### src/rtl/mem_sequencer.sv
// mem_sequencer: arbitrates CPU and sprite-fetch access to the
// single CHIP-8 memory port; splits writes and wrapping reads.
module mem_sequencer #(
  parameter int MAX_LEN = 15,
  parameter int ADDR_W  = 12
) (
  input  logic                   clk,
  input  logic                   rst,
  input  logic                   cpu_req,
  input  logic                   cpu_we,
  input  logic [ADDR_W-1:0]      cpu_addr,
  input  logic [3:0]             cpu_len,
  input  logic [8*MAX_LEN-1:0]   cpu_wdata,
  output logic                   cpu_ack,
  output logic [8*MAX_LEN-1:0]   cpu_rdata,
  input  logic                   gfx_req,
  input  logic [ADDR_W-1:0]      gfx_addr,
  input  logic [3:0]             gfx_len,
  output logic                   gfx_ack,
  output logic [8*MAX_LEN-1:0]   gfx_rdata,
  output logic                   mem_we,
  output logic [ADDR_W-1:0]      mem_addr,
  output logic [7:0]             mem_wdata,
  output logic [3:0]             mem_len,
  input  logic [8*MAX_LEN-1:0]   mem_rdata,
  output logic                   busy
);

  localparam int DW = 8 * MAX_LEN;

  typedef enum logic [2:0] {
    IDLE, RD_ISSUE, RD_CAPT, WR,
    RDB, RDB_DRAIN, DONE
  } state_t;

  state_t            state;
  logic              last_gfx;
  logic              sel_gfx;
  logic              first;
  logic [3:0]        rlen;
  logic [3:0]        cnt;
  logic [ADDR_W-1:0] nxt_addr;
  logic [DW-1:0]     wbuf;
  logic [DW-1:0]     rbuf;

  logic              pick_cpu;
  logic              pick_gfx;
  logic [ADDR_W-1:0] g_addr;
  logic [3:0]        g_len;
  logic              g_we;
  logic [ADDR_W:0]   g_end;
  logic              g_split;
  logic [DW-1:0]     wal;
  logic [DW-1:0]     split_res;

  function automatic logic [DW-1:0] lo_mask(
    input logic [3:0] n
  );
    lo_mask = ~({DW{1'b1}} << {n, 3'b000});
  endfunction

  // grant choice and request decode for the IDLE cycle
  always_comb begin
    pick_cpu = cpu_req && (!gfx_req || last_gfx);
    pick_gfx = gfx_req && !pick_cpu;
    g_addr   = pick_cpu ? cpu_addr : gfx_addr;
    g_len    = pick_cpu ? cpu_len : gfx_len;
    g_we     = pick_cpu && cpu_we;
    g_end    = {1'b0, g_addr}
             + {{(ADDR_W-3){1'b0}}, g_len};
    g_split  = g_end > {1'b1, {ADDR_W{1'b0}}};
    wal      = cpu_wdata
             << {4'(MAX_LEN) - cpu_len, 3'b000};
    split_res = {rbuf[DW-9:0], mem_rdata[7:0]};
  end

  // sequencer FSM with registered port and memory outputs
  always_ff @(posedge clk) begin
    if (rst) begin
      state     <= IDLE;
      last_gfx  <= 1'b1;
      sel_gfx   <= 1'b0;
      first     <= 1'b0;
      rlen      <= '0;
      cnt       <= '0;
      nxt_addr  <= '0;
      wbuf      <= '0;
      rbuf      <= '0;
      cpu_ack   <= 1'b0;
      gfx_ack   <= 1'b0;
      cpu_rdata <= '0;
      gfx_rdata <= '0;
      mem_we    <= 1'b0;
      mem_addr  <= '0;
      mem_wdata <= '0;
      mem_len   <= '0;
      busy      <= 1'b0;
    end else begin
      cpu_ack <= 1'b0;
      gfx_ack <= 1'b0;
      unique case (state)
        IDLE: begin
          if (pick_cpu || pick_gfx) begin
            sel_gfx  <= pick_gfx;
            last_gfx <= pick_gfx;
            busy     <= 1'b1;
            rlen     <= g_len;
            cnt      <= 4'd1;
            first    <= 1'b1;
            rbuf     <= '0;
            nxt_addr <= g_addr + ADDR_W'(1);
            if (g_len == 4'd0) begin
              state <= DONE;
              if (pick_gfx) begin
                gfx_ack   <= 1'b1;
                gfx_rdata <= '0;
              end else begin
                cpu_ack   <= 1'b1;
                cpu_rdata <= '0;
              end
            end else if (g_we) begin
              state     <= WR;
              mem_we    <= 1'b1;
              mem_addr  <= g_addr;
              mem_wdata <= wal[DW-1 -: 8];
              wbuf      <= wal << 8;
            end else if (g_split) begin
              state    <= RDB;
              mem_addr <= g_addr;
              mem_len  <= 4'd1;
            end else begin
              state    <= RD_ISSUE;
              mem_addr <= g_addr;
              mem_len  <= g_len;
            end
          end
        end
        RD_ISSUE: begin
          mem_len <= '0;
          state   <= RD_CAPT;
        end
        RD_CAPT: begin
          state <= DONE;
          if (sel_gfx) begin
            gfx_ack   <= 1'b1;
            gfx_rdata <= mem_rdata & lo_mask(rlen);
          end else begin
            cpu_ack   <= 1'b1;
            cpu_rdata <= mem_rdata & lo_mask(rlen);
          end
        end
        WR: begin
          if (cnt == rlen) begin
            mem_we  <= 1'b0;
            state   <= DONE;
            cpu_ack <= 1'b1;
          end else begin
            mem_addr  <= nxt_addr;
            nxt_addr  <= nxt_addr + ADDR_W'(1);
            mem_wdata <= wbuf[DW-1 -: 8];
            wbuf      <= wbuf << 8;
            cnt       <= cnt + 4'd1;
          end
        end
        RDB: begin
          if (!first) rbuf <= split_res;
          first <= 1'b0;
          if (cnt == rlen) begin
            mem_len <= '0;
            state   <= RDB_DRAIN;
          end else begin
            mem_addr <= nxt_addr;
            nxt_addr <= nxt_addr + ADDR_W'(1);
            cnt      <= cnt + 4'd1;
          end
        end
        RDB_DRAIN: begin
          state <= DONE;
          if (sel_gfx) begin
            gfx_ack   <= 1'b1;
            gfx_rdata <= split_res;
          end else begin
            cpu_ack   <= 1'b1;
            cpu_rdata <= split_res;
          end
        end
        DONE: begin
          mem_we <= 1'b0;
          busy   <= 1'b0;
          state  <= IDLE;
        end
        default: state <= IDLE;
      endcase
    end
  end

endmodule

### config.mk
export PLATFORM = asap7
export DESIGN_NAME = mem_sequencer
export DESIGN_NICKNAME = d
export VERILOG_FILES = /design/src/rtl/mem_sequencer.sv
export SDC_FILE = /design/constraint.sdc
export NUM_CORES = 1
export LEC_CHECK = 0
export ABC_CLOCK_PERIOD_IN_PS = 720
export BUFFER_PORTS_ARGS = -buffer_cell BUFx2_ASAP7_75t_R
export CORE_MARGIN = 1.5
export CORE_UTILIZATION = 40
export CORNER = WC
export DETAILED_ROUTE_END_ITERATION = 8
export SETUP_SLACK_MARGIN = 40.0
export SYNTH_ARGS = -nofsm -noshare
export SYNTH_HDL_FRONTEND = slang
export SYNTH_SLANG_ARGS = --single-unit
### constraint.sdc
# times in ps, capacitances in fF
create_clock -name clk -period 720 [get_ports clk]
set_input_delay 72 -clock clk [delete_from_list [all_inputs] [get_ports clk]]
set_output_delay 72 -clock clk [all_outputs]
set_load 3 [all_outputs]
; Word-level counts from Yosys, hierarchy flattened
; Index checks and enable logic that the tools add are counted.
[op_classes]
n_addsub = 5
n_lt_le_gt_ge = 1
n_eq_ne = 23
n_shift = 2
muxes = 69
bitwise = 2
reduce_logical = 30
[op_table]
columns = op, n
row1 = two-way mux 120 bit, 14
row2 = case mux 120 bit (3 select lines), 2
row3 = case mux 120 bit (2 select lines), 1
row4 = two-way mux 112 bit, 2
row5 = case mux 112 bit (2 select lines), 1
row6 = AND 120 bit, 1
row7 = inverter 120 bit, 1
row8 = << shifter 120 x 7 -> 120 bit, 1
row9 = "<< shifter 120 x 7 -> 120 bit, first input constant", 1
row10 = two-way mux 12 bit, 6
row11 = case mux 12 bit (2 select lines), 2
row12 = two-way mux 4 bit, 8
row13 = two-way mux 8 bit, 4
row14 = "inequality test 2 bit, second input constant", 16
row15 = "adder 12 x 1 -> 12 bit, second input constant", 2
row16 = two-way mux 3 bit, 6
row17 = case mux 8 bit (2 select lines), 1
row18 = case mux 3 bit (5 select lines), 1
row19 = AND reduction 5 bit, 3
row20 = two-way mux 1 bit, 14
row21 = adder 12 x 4 -> 13 bit, 1
row22 = "> comparator 13 bit, second input constant", 1
row23 = case mux 4 bit (3 select lines), 1
row24 = AND reduction 6 bit, 2
row25 = 20 further kinds, 40
[totals]
ff_bits = 526
inputBits = 277
wordCells = 150

; Depth between registers and ports, before layout
; Gate-level depths: netlist of run 1.
[depth]
depth_word = 11
ltp_mapped = 12
ltp_nobuf = 7

; Worst setup path after synthesis of run 1
; Ideal clock, no wire load.
[synth_timing]
path_type = register -> register
startpoint = reg last_gfx
endpoint = reg nxt_addr[11]
setup_ps = 8.2
arrival_time_ps = 535.3
required_time_ps = 711.8
path_slack_ps = 176.4
path_stages_with_launch = 10
path_buffers = 2
synth_period_minus_slack_ps = 543.6
cell_sequence = DFFHQNx1 -> NAND2x2 -> BUFx3 -> AND3x1 -> OA31x2 -> AND4x1 -> AND4x1 -> XOR2x2 -> OA211x2 -> BUFx3
[synth_via]
elab_chain_cells = 7
word_cells_on_any_way = 11
[synth_lines]
columns = item, line
row1 = start: declaration, 37  ; logic last_gfx;
row2 = start signal: assignment, 105  ; last_gfx <= pick_gfx;
row3 = logical OR 1 bit *, 64  ; pick_cpu = cpu_req && (!gfx_req || last_gfx);
row4 = logical AND 1 bit *, 64
row5 = branches (longest 5 deep; another with adder 12 x 1 -> 12 bit), -
row6 = end signal: assignment, 111  ; nxt_addr <= g_addr + ADDR_W'(1);
row7 = end signal: assignment, 159  ; nxt_addr <= nxt_addr + ADDR_W'(1);
row8 = end signal: assignment, 173  ; nxt_addr <= nxt_addr + ADDR_W'(1);
row9 = end: declaration, 42  ; logic [ADDR_W-1:0] nxt_addr;
; Every way passes the cells marked *. The select of a mux whose other input is x is not followed.
; A chain may end at the register's enable or synchronous reset.

; Worst setup path after layout of run 1
[layout_timing]
startpoint = reg state[1]
endpoint = reg gfx_rdata[90]
[layout_via]
elab_chain_cells = 3
word_cells_on_any_way = 11
[layout_lines]
columns = item, line
row1 = start: declaration, 36  ; state_t state;
row2 = start signal: assignment, 80  ; state <= IDLE;
row3 = start signal: assignment, 113  ; state <= DONE;
row4 = start signal: assignment, 122  ; state <= WR;
row5 = "== test 3 x 2 -> 1 bit, or another cell as far along", 101  ; unique case (state)
row6 = inequality test 2 bit (no source line) or nonzero test 3 bit (tied branches), -
row7 = AND reduction 6 bit (no source line), -
row8 = end signal: assignment, 146  ; gfx_rdata <= mem_rdata & lo_mask(rlen);
row9 = end signal: assignment, 181  ; gfx_rdata <= split_res;
row10 = end: declaration, 20  ; output logic [8*MAX_LEN-1:0] gfx_rdata,
; Several ways; a longest one is shown, not always the timed one.

==> results.md, run 1 <==
Timing:
- Setup repair after global routing left no endpoint under its margin.
- In the finished design, the share of the clock period the worst path needs comes to 0.8746.
- The summed negative setup slack over all endpoints is 0 ps.
- The relative max-transition margin is 0.1131.
- Setup violations remaining at the end of the flow were counted as 0.
- The minimum clock period after layout is 629.7 ps.
- The transition time of the tightest slew-check pin is 283.8 ps.
- The maximum clock frequency is 1.588 GHz.
- The number of pins with negative max-slew slack in the final report is 0.
- For the final database, setup skew stands at 18.86 ps.
- The number of failing hold endpoints at the final stage came to 0.

Cells and area:
- From synthesis to final layout, the design area changed by 6.372%.
- At the end of the flow, the number of nets in the layout was 4214.
- Of the cells placed in the final design, the portion with a size suffix greater than 1 is 0.4447.
- 0 antenna diodes ended up in the layout.
- After the flow finishes, the layout carries non-filler instances totaling 4271.
- Once layout is complete, the utilization of the core stands at 0.4292.

Clocking:
- The post-cts repair resize count is 0.
- After clock tree synthesis, the flow added hold-fix buffers numbering 50.
- Clock-pin slew was measured on the worst setup and hold paths at 24 ps.
- TritonCTS built the clock tree.
- The H-tree depth reported by CTS is 1.
- The cell at the root of the clock tree is BUFx8_ASAP7_75t_R.
- Clock tree synthesis inserted a total of 31 buffers.
- The clock latency on the worst-skew pair is 152 ps.
- The number of buffers between clock root and the deepest sink is 3.
- The total setup buffers inserted after CTS is 0.
- CTS saw 518 sinks.

Die:
- The site row count is 124.
- The number of top-level pins is 545.
- The die is 36.71 um tall.
- The die covers 0.001347 mm^2.
- The initial utilization of the core area, before any placement, comes to 0.4035.
- The x dimension of the die is 36.71 um.
- In this run the standard cell core region covers 0.001126 mm^2.

Detailed routing:
- After detailed routing, the total wire length is 13.22 mm.
- The final routed DRC violation total is 0.
- Before antenna repair, the detailed router went through 4 iterations.
- In this run the remaining antenna-violating nets after routing total 0.
- After detailed routing, the number of vias per cell comes to 8.081.
- The total number of vias is 34520.
- The average routed wire per standard cell is 3.095 um.
- The first routing iteration left 998 violations.

Synth:
- The share of the synthesized area in the top cell type is 0.3324.
- The cell area that synthesis handed to floorplanning was 454.4 um^2.
- The register bit count reported by yosys is 518.
- The commonest cells after synthesis are BUFx2_ASAP7_75t_R (554), DFFHQNx1_ASAP7_75t_R (518), INVx1_ASAP7_75t_R (500).
- The predominant post-synthesis flop cell is DFFHQNx1_ASAP7_75t_R.
- The number of different library cells in the post-synthesis netlist is 44.
- The post-synthesis area per instance is 0.1184 um^2.
- The post-synthesis net count is 4115.
- For this run, the number of Yosys warnings is 1.
- The cell count after synthesis is 3838.
- The most instantiated library cell after synthesis is BUFx2_ASAP7_75t_R.
- Ranked by total cell area, the synthesized netlist is headed by DFFHQNx1_ASAP7_75t_R (33%), OA211x2_ASAP7_75t_R (11%), BUFx2_ASAP7_75t_R (8.9%).
- The sequential area share after synthesis is 0.3324.
- The synthesized design spends more area on one cell type than any other, namely DFFHQNx1_ASAP7_75t_R.
- The proportion of synthesized flip-flops having asynchronous set or reset is 0.

Place:
- The total placed cells including tap cells is 4161.
- At the end of routability-driven placement, the weighted congestion stood at 0.5733.
- The number of input and output port buffers inserted is 544.
- After legalization and detailed placement, the total HPWL measured 9.919 mm.

Worst setup path:
- The worst reg2reg path depth is 8.
- Along the worst path, the maximum fanout reaches 38.
- In this run the register-to-register setup slack is 90 ps.
- The startpoint type of the worst setup path is a register.
- STA classifies the critical path endpoint as a register.
- The critical path is of the register to register type.
- STA puts the critical path data required time at 851 ps.
- At the worst endpoint, the arrival time is 761 ps.
- The critical path ends at gfx_rdata[90].
- The critical path startpoint is state[1].
- The startpoint of the lowest-slack register-to-register path is state[1].
- The endpoint of the most critical register-to-register path is gfx_rdata[90].

Pwr:
- Summed over all nets, the switching power comes to 0.9826 mW.
- The clock network fraction of design power is 0.202.
- In this run the static leakage power is 6100 nW.
- The internal portion of the total power is 1.760 mW.
- Of the total power, combinational logic draws 0.426.
- The maximum VDD drop is 2.304 mV.
- Of the total power, the share spent switching nets is 0.3575.
- The sequential power share is 0.372.
- Dividing total power by cell area gives a power density of 5686 mW/mm^2.

Global route:
- The number of global-route vias before repair is 29450.
- The global-route usage over all layers is 0.1115.
- For this run the aggregate overflow at the end of global routing stands at 0.
- The wire length of the first global-routing pass is 18.83 mm.
- Entering global routing, the biggest net connects 105 pins.

Min path:
- The tightest min-delay check is of the primary input to register type.

Flow run:
- Across the run, the number of max-cap violations was 0.

Status:
- The run finished with clean final reports.
==> cells in the final DEF, fill, tap and decap left out, types with 11 or more instances in the layout <==
cell type and count:
OR2x2_ASAP7_75t_R 85, OA31x2_ASAP7_75t_R 11, AO32x1_ASAP7_75t_R 35, BUFx2_ASAP7_75t_R 639
AO22x1_ASAP7_75t_R 49, OA33x2_ASAP7_75t_R 16, AO21x1_ASAP7_75t_R 107, DFFHQNx1_ASAP7_75t_R 517
NAND2x1_ASAP7_75t_R 332, AND3x1_ASAP7_75t_R 61, XOR2x2_ASAP7_75t_R 15, OAI21x1_ASAP7_75t_R 40
BUFx6f_ASAP7_75t_R 17, BUFx3_ASAP7_75t_R 18, AOI22x1_ASAP7_75t_R 18, AND2x2_ASAP7_75t_R 142
OA211x2_ASAP7_75t_R 415, OA21x2_ASAP7_75t_R 219, INVx1_ASAP7_75t_R 496, OA222x2_ASAP7_75t_R 40
OR3x1_ASAP7_75t_R 201, BUFx5_ASAP7_75t_R 11, AND4x1_ASAP7_75t_R 13, AOI21x1_ASAP7_75t_R 71
NOR2x1_ASAP7_75t_R 149, BUFx16f_ASAP7_75t_R 28, AOI211x1_ASAP7_75t_R 69, OA22x2_ASAP7_75t_R 48
AO221x1_ASAP7_75t_R 22
==> layer usage <==
layer	global-route usage	wire length, um
M7	0	0
M6	0	0
M5	0.02286	438
M4	0.03375	1384
M3	0.2162	6138
M2	0.2702	5259
==> per-stage QoR <==
step	power (mW)	hold slack [ps]	worst slack (ps)	instance area (um^2)
floorplan	2.094	80.96	176.4	454.4
global placement	2.210	83.90	98.13	465.4
detailed placement	2.213	83.42	90.56	465.4
CTS	2.757	0.2190	87.76	483.1
global route	2.838	0.09084	65.34	483.4
finish	2.748	10.66	90.30	483.4
==> area by class of cell <==
type,instances,area (um^2)
fill,5846,642.9
sequential,518,151.1
tap,311,9.069
clock inverter,6,0.7582
clock buffer,50,13.27
multi-input combinational,2199,234.9
inverter,502,22.19
timing repair buffer,685,52.18
==> cells by family after synthesis <==
group,after synthesis,share of synthesized area
AO/OA/AOI/OAI,1180,0.3155
XOR/XNOR,21,0.007411
buffers and inverters,1121,0.1508
flip-flops,518,0.3324
AND/OR/NAND/NOR,998,0.1939
==> registers in the layout, summed over array words and instances (netlist names) <==
| name | cells |
|---|---|
| gfx_ack | 1 |
| busy | 1 |
| rbuf | 112 |
| cpu_ack | 1 |
| mem_len | 4 |
| mem_wdata | 8 |
| cpu_rdata | 120 |
| wbuf | 112 |
| nxt_addr | 12 |
| sel_gfx | 1 |
| gfx_rdata | 120 |
| cnt | 4 |
| first | 1 |
| mem_addr | 12 |
| last_gfx | 1 |
| rlen | 4 |
| state | 3 |
| mem_we | 1 |
==> power by group through the flow <==
stage | Clock (mW) | Sequential [mW] | Combinational, mW
3_5_place_dp | 0 | 1.05 | 1.17
2_1_floorplan | 0 | 1.03 | 1.06
3_3_place_gp | 0 | 1.05 | 1.16
4_1_cts | 0.561 | 1.02 | 1.17
6_report | 0.556 | 1.02 | 1.17
5_1_grt | 0.581 | 1.03 | 1.23
==> worst min-delay path by stage <==
stage | slack, ps | end | startpoint | depth (start not counted)
finish | 11 | gfx_rdata[49] | mem_rdata[49] | 4
global route | 0.09 | cpu_rdata[49] | mem_rdata[49] | 4
CTS | 0.2 | gfx_rdata[49] | mem_rdata[49] | 4
detailed placement | 83 | wbuf[47] | wbuf[47] | 1
global placement | 84 | wbuf[35] | wbuf[35] | 1
floorplan | 81 | wbuf[55] | wbuf[55] | 1
==> critical path, stage by stage, from the launching register on <==
cell	delay (ps)
DFFHQNx1_ASAP7_75t_R	133
BUFx2_ASAP7_75t_R	69
INVx1_ASAP7_75t_R	26
OR3x1_ASAP7_75t_R	60
AO21x1_ASAP7_75t_R	45
OAI21x1_ASAP7_75t_R	60
BUFx5_ASAP7_75t_R	114
NAND2x1_ASAP7_75t_R	24
OA211x2_ASAP7_75t_R	55
Power figures use the tool's default switching activity.
==> run 2: changes to the inputs <==
--- a/config.mk
+++ b/config.mk
@@ -11,6 +11,7 @@
 export CORE_UTILIZATION = 40
 export CORNER = WC
 export DETAILED_ROUTE_END_ITERATION = 8
+export GPL_TIMING_DRIVEN = 0
 export SETUP_SLACK_MARGIN = 40.0
 export SYNTH_ARGS = -nofsm -noshare
 export SYNTH_HDL_FRONTEND = slang
==> results.md, run 2 (same netlist as run 1, synthesis figures left out) <==
Min path:
- For hold timing, the worst endpoint is state[0].
- In this run the most critical hold path is launched from rst.
- The worst hold path stage count is 5.
- The min-delay analysis places its worst path in the category primary input to register.

Cells and area:
- In the layout the commonest cells are BUFx2_ASAP7_75t_R (1114), DFFHQNx1_ASAP7_75t_R (518), INVx1_ASAP7_75t_R (500).
- The final antenna diode count is 0.
- The commonest non-fill, non-tap cell in the layout is BUFx2_ASAP7_75t_R.
- The area overhead of the layout relative to synthesis is 14.04%.
- The largest registers in the layout are cpu_rdata: 120 flops, gfx_rdata: 120 flops.
- Of the cells placed in the final design, the portion with a size suffix greater than 1 is 0.5052.
- The final-stage net count is 4708.

Pwr:
- Summed over all nets, the switching power comes to 1.070 mW.
- In this run the power density over the cells is 5687 mW/mm^2.
- The clock network fraction of design power is 0.187.
- The relative contribution of combinational cells to total power is 0.467.
- Internal power comes to 1.871 mW.
- The leakage component of the power is 6877 nW.
- Of the total power, the share spent switching nets is 0.3629.
- VDD sags by at most 2.507 mV.
- Of the total power, registers draw 0.346.
- The completed layout was analyzed and its total power is 2.947 mW.

Die:
- Measured along the x axis, the die boundary spans 36.71 um.
- The die is 36.71 um tall.
- During I/O placement, the number of pins put on the boundary was 545.
- The initial utilization of the core area, before any placement, comes to 0.4035.
- The floorplan step defined a core boundary enclosing 0.001126 mm^2.
- After floorplanning, the core was divided into 124 placement rows.
- The die area is 0.001347 mm^2.

Timing:
- The number of failing hold endpoints at the final stage is 0.
- The worst pin sits at a relative slew slack of 0.4879.
- The portion of the clock cycle consumed by the worst path in the final layout is 0.8771.
- The number of pins with negative max-slew slack in the final report is 0.
- Setup repair after global routing left no endpoint under its margin.
- The count of endpoints failing setup in the final report is 0.
- Adding up every negative setup slack in the final design gives 0 ps.
- Derived from the worst setup path, the maximum achievable clock frequency is 1.584 GHz.
- The clock skew after layout is 20.09 ps.
- The minimum clock period after layout is 631.5 ps.
- The transition time of the tightest slew-check pin is 163.9 ps.

Clocking:
- The tree is rooted in a BUFx8_ASAP7_75t_R.
- The tree built by TritonCTS fans out to 518 sinks.
- Clock-pin slew was measured on the worst setup and hold paths at 25 ps.
- The clock latency on the worst-skew pair is 155 ps.
- The H-tree depth reported by CTS is 1.
- The number of buffers between clock root and the deepest sink is 3.
- The CTS tree is done.
- The clock buffer count from CTS is 31.

Worst setup path:
- The worst setup path is launched from a register.
- In this run the critical register-to-register path is launched from state[0].
- The worst register-to-register path ends at rbuf[100].
- The worst setup path is captured at a register.
- In this run the worst path has a maximum fanout of 10.
- The critical path is of the register to register type.
- Across all register-to-register paths, the minimum setup slack is 88 ps.
- Measured in cells, the most critical reg-to-reg path has a length of 11.
- Data on the critical path is required at its endpoint by 852 ps.
- Data on the critical path arrives at its endpoint at 764 ps.

Place:
- The congestion estimate from routability-driven global placement came to 0.6573.
- During placement, the flow inserted port buffers numbering 541.
- After legalization and detailed placement, the total HPWL measured 12.92 mm.

Detailed routing:
- The routed length on M2 is 5.827 mm.
- After detailed routing, the M4 layer carries 1.882 mm of wire.
- The final routed DRC violation total is 0.
- Dividing the detail-routed via count by the number of cells gives 7.992.
- The final wirelength is 15.84 mm.
- After the first detailed-routing iteration, the DRC count stood at 1126.
- In this run the remaining antenna-violating nets after routing total 0.
- Detailed routing placed a total of 7.552 mm of wire on M3.
- Dividing the detail-routed wire length by the instance count gives 3.323 um.
- The length of the first detailed-routing pass in iterations is 4.
- The total number of vias is 38100.

Status:
- The flow ran to the end, and the final reports show no timing, DRC or antenna violations.

Flow run:
- Max-cap violations in this run came to 0.

Global route:
- In the global route stage, overall resource usage came out at 0.1337.
- The number of global-route vias before repair is 32400.
- The maximum number of pins on one net before global-route repair is 24.
- The wire length of the first global-routing pass is 21.73 mm.
- Global routing finished with a remaining overflow of 0.
run 2: cell count changes in the layout (fill, tap and decap cells not counted), sizes merged:
cell	previous run	this run
BUF	735	1221
INV	507	517
run 2: timing repair:
item / 4_1_cts / 5_1_grt
gates cloned: 0 / 0
pin swaps: 0 / 1
endpoints found under the setup margin: 45 / 12
gates resized for setup: 1 / 0
hold endpoints to repair: 36 / 0
setup buffers: 0 / 1
hold buffers: 18 / 0
run 2: layout make-up:
| class | instances | area [um^2] |
|---|---|---|
| inverters | 502 | 22.05 |
| clock inverters | 16 | 1.618 |
| clock buffers | 42 | 12.29 |
| multi-input cells | 2199 | 234.9 |
| well taps | 311 | 9.069 |
| flip-flops and latches | 518 | 151.0 |
| plain buffers | 619 | 46.51 |
| repair buffers | 560 | 40.82 |
| fillers | 6242 | 608.1 |
run 2: per-layer routing:
layer / track usage / vias up / share of wire
M1: - / 14020 / -
M2: 0.3016 / 20870 / 0.37
M3: 0.2730 / 2766 / 0.48
M4: 0.04469 / 438 / 0.12
M5: 0.03030 / 3 / 0.036
M6: 0 / 0 / 0.00025
M7: 0 / - / 0
run 2: worst max path at each step:
stage                        start            end  slack [ps]  cells after the start
after floorplan           last_gfx   nxt_addr[11]         176                      9
after global placement    state[0]  gfx_rdata[22]          29                      9
after detailed placement  state[0]  gfx_rdata[22]          35                      9
after CTS                 state[0]  gfx_rdata[14]          44                      9
after global routing      state[0]      rbuf[100]          72                     11
final                     state[0]      rbuf[100]          88                     11
run 2: critical path, stage by stage (launching register included):
cell,delay (ps)
DFFHQNx1_ASAP7_75t_R,86
BUFx4f_ASAP7_75t_R,49
NAND3x2_ASAP7_75t_R,38
BUFx3_ASAP7_75t_R,58
BUFx3_ASAP7_75t_R,57
NOR2x1_ASAP7_75t_R,39
AOI21x1_ASAP7_75t_R,61
BUFx3_ASAP7_75t_R,68
BUFx2_ASAP7_75t_R,58
OR3x1_ASAP7_75t_R,40
OA21x2_ASAP7_75t_R,35
NOR2x1_ASAP7_75t_R,13
run 2: per-stage QoR:
step	cells	setup WS, ps	utilization	instance area, um^2	hold slack (ps)
after global placement	4690	29.37	0.4465	503.0	84.29
after global routing	4767	71.76	0.4601	518.3	1.650
after CTS	4766	44.40	0.4601	518.2	3.205
after floorplan	3838	176.4	-	454.4	80.96
after detailed placement	4690	34.70	0.4465	503.0	83.49
final	4767	88.50	0.4601	518.3	10.23
run 2: power groups by stage:
stage	registers, mW	clock network (mW)	logic, mW
4_1_cts	1.02	0.555	1.37
3_5_place_dp	1.04	0	1.37
5_1_grt	1.03	0.574	1.43
6_report	1.02	0.552	1.38
2_1_floorplan	1.03	0	1.06
3_3_place_gp	1.04	0	1.37
==> run 3: changes to the inputs <==
==> constraint.sdc (replaced) <==
# times in ps, capacitances in fF
create_clock -name clk -period 720 [get_ports clk]
set_input_delay 180 -clock clk [delete_from_list [all_inputs] [get_ports clk]]
set_output_delay 180 -clock clk [all_outputs]
set_load 3 [all_outputs]
==> results.md, run 3 (same netlist as run 1, synthesis figures left out) <==
Worst setup path:
- The critical path data arrival time is 765 ps.
- Counting stages on the worst path, the most repeated cell is BUFx3_ASAP7_75t_R.
- The cell family contributing the most delay on the critical path is buffers and inverters.
- The cell type of the slowest stage on the worst timing path is DFFHQNx1_ASAP7_75t_R.
- The endpoint of the most critical register-to-register path is rbuf[100].
- The setup check on the worst reg-to-reg path leaves a slack of 87 ps.
- Traced cell by cell, the critical path runs through BUFx4f -> NAND3x2 -> BUFx3 -> BUFx3 -> NOR2x1 -> AOI21x1 -> BUFx3 -> BUFx2 -> OR3x1 -> OA21x2 -> NOR2x1.
- At the worst endpoint, the required time is 852 ps.
- The count of buffer and inverter cells on the critical path is 5.
- The critical path in this run is classified as register to register.
- STA classifies the critical path endpoint as a register.
- STA classifies the critical path startpoint as a register.
- The critical-path maximum fanout is 10.
- In this design, the stage delay of the slowest critical-path cell is 86 ps.
- The worst reg2reg path depth is 11.
- The worst register-to-register path begins at state[0].

Die:
- The floorplan has 124 rows.
- The initial utilization of the core area, before any placement, comes to 0.4035.
- The placeable core region is 0.001126 mm^2.
- The number of top-level pins is 545.
- The die is 36.71 um wide.
- In this run the vertical extent of the chip is 36.71 um.
- The die area is 0.001347 mm^2.

Clocking:
- The number of clock sinks is 518.
- After clock tree synthesis, the flow added hold-fix buffers numbering 0.
- The clock passes through at most 3 buffers.
- In this run the number of H-tree levels came out at 1.
- The post-CTS clock slew at the launch and capture registers of the worst setup and hold paths is 29 ps.
- The CTS tree is done.
- The tree is rooted in a BUFx8_ASAP7_75t_R.
- In this run, CTS created clock tree buffers numbering 31.
- The later pin in the worst-skew pair is clocked with a latency of 155 ps.

Global route:
- Global routing finished with a remaining overflow of 0.
- The number of global-route vias before repair is 32310.
- The wire length of the first global-routing pass is 21.72 mm.
- The maximum number of pins on one net before global-route repair is 24.
- Across every metal layer, demand over resource in global routing totals 0.1337.

Detailed routing:
- The total M3 wirelength after detailed routing is 7.516 mm.
- In the routed layout, each cell is associated on average with a via count of 7.944.
- The number of design-rule violations left by the first detailed-router iteration is 1042.
- After detailed routing, the number of remaining DRC violations is 0.
- Dividing the detail-routed wire length by the instance count gives 3.332 um.
- The final wirelength is 15.83 mm.
- The detail route stage leaves a number of antenna-violating nets equal to 0.
- The total number of vias is 37730.
- The first detailed-routing pass took 5 iterations.
- After detailed routing, the wire length on M2 is 5.816 mm.
- The M4 wire length is 1.886 mm.

Timing:
- The slack of the critical path is 87.04 ps.
- The maximum clock frequency is 1.580 GHz.
- The transition time of the tightest slew-check pin is 162.0 ps.
- The number of failing hold endpoints at the final stage is 0.
- The summed negative setup slack over all endpoints is 0 ps.
- Setup violations remaining at the end of the flow were counted as 0.
- Across the routed clock network, the largest skew measured is 20.80 ps.
- The worst hold margin is 85.00 ps.
- The portion of the clock cycle consumed by the worst path in the final layout is 0.8791.
- The minimum clock period after layout is 633.0 ps.
- The relative max-transition margin is 0.4937.
- The number of pins with negative max-slew slack in the final report is 0.
- Setup repair after global routing left no endpoint under its margin.

Place:
- The congestion estimate from routability-driven global placement came to 0.6573.
- Summing all placed instances gives a cell area of 503.0 um^2.
- The number of input and output port buffers inserted is 541.
- Prior to clock tree synthesis, the placed netlist has a worst setup slack of -63.28 ps.
- The number of placed instances, taps included, is 4690.
- Summed over all nets, the half-perimeter wirelength after detailed placement is 12.92 mm.

Flow run:
- The total of max-cap violations is 0.

Pwr:
- VDD sags by at most 2.508 mV.
- Of the total power, combinational logic draws 0.466.
- The design draws 2.944 mW.
- The leakage component of the power is 6860 nW.
- For this design the ratio of total power to cell area is 5696 mW/mm^2.
- The share of total power dissipated in the clock network is 0.187.
- The sequential power share is 0.346.
- The total internal power is 1.870 mW.
- The analysis attributes to net switching a power of 1.068 mW.
- Of the total power, the share spent switching nets is 0.3626.

Cells and area:
- Once layout is complete, the cells apart from fillers number 4749.
- In the final layout, flip-flops and latches occupy 151.0 um^2.
- Counting the fill cells in the layout gives 6238.
- The largest registers in the layout are cpu_rdata: 120 flops, gfx_rdata: 120 flops.
- The area overhead of the layout relative to synthesis is 13.75%.
- Of the cells placed in the final design, the portion with a size suffix greater than 1 is 0.5032.
- The final-stage net count is 4690.
- The final antenna diode count is 0.
- The commonest non-fill, non-tap cell in the layout is BUFx2_ASAP7_75t_R.
- The final design area excluding fillers is 516.9 um^2.
- The top cell types in the final layout, fill and taps aside, are BUFx2_ASAP7_75t_R (1096), DFFHQNx1_ASAP7_75t_R (518), INVx1_ASAP7_75t_R (500).
- The area taken by multi-input logic gates is 234.9 um^2.
- The final core utilization is 0.4590.

Status:
- The flow ran to the end, and the final reports show no timing, DRC or antenna violations.

Min path:
- The min-delay analysis places its worst path in the category register to register.
- The worst hold path begins at wbuf[96].
- The worst hold endpoint is wbuf[96].
- Counting instances, the worst hold path has a depth of 1.
[run 3: worst max path at each step]
stage,startpoint,to,depth (start not counted)
global route,state[0],rbuf[100],11
floorplan,cpu_req,cpu_ack,11
global placement,cpu_len[3],gfx_rdata[22],8
CTS,state[0],gfx_rdata[14],9
detailed placement,cpu_len[3],gfx_rdata[22],8
finish,state[0],rbuf[100],11
[run 3: power by group through the flow]
stage	sequential, mW	clock, mW	combinational, mW
after floorplan	1.03	0	1.06
after global placement	1.04	0	1.37
after detailed placement	1.04	0	1.37
after CTS	1.02	0.555	1.37
after global routing	1.03	0.574	1.43
final	1.02	0.551	1.37
[run 3: cell type report]
cell class | count | share of cell area
clock buffers | 42 | 0.02378
well taps | 311 | 0.01754
clock inverters | 16 | 0.003131
multi-input cells | 2199 | 0.4543
inverters | 502 | 0.04264
flip-flops and latches | 518 | 0.2922
repair buffers | 542 | 0.07643
plain buffers | 619 | 0.08997
[run 3: what timing repair did]
item,4_1_cts,5_1_grt
pin swaps,0,1
endpoints found under the setup margin,45,12
setup buffers,0,1
gates cloned,0,0
gates resized for setup,1,0
[run 3: worst register-to-register path, stage by stage (launching register included)]
cell and delay (ps):
DFFHQNx1_ASAP7_75t_R 86, BUFx4f_ASAP7_75t_R 49, NAND3x2_ASAP7_75t_R 39, BUFx3_ASAP7_75t_R 59
BUFx3_ASAP7_75t_R 58, NOR2x1_ASAP7_75t_R 40, AOI21x1_ASAP7_75t_R 61, BUFx3_ASAP7_75t_R 68
BUFx2_ASAP7_75t_R 60, OR3x1_ASAP7_75t_R 41, OA21x2_ASAP7_75t_R 36, NOR2x1_ASAP7_75t_R 13
[run 3: per-layer routing]
layer / GRT usage / vias up / share of wire
M4: 0.04548 / 439 / 0.12
M7: 0 / - / 0
M3: 0.2716 / 2741 / 0.47
M6: 0 / 2 / 0.00025
M2: 0.3009 / 20560 / 0.37
M5: 0.03194 / 7 / 0.038
M1: - / 13980 / -
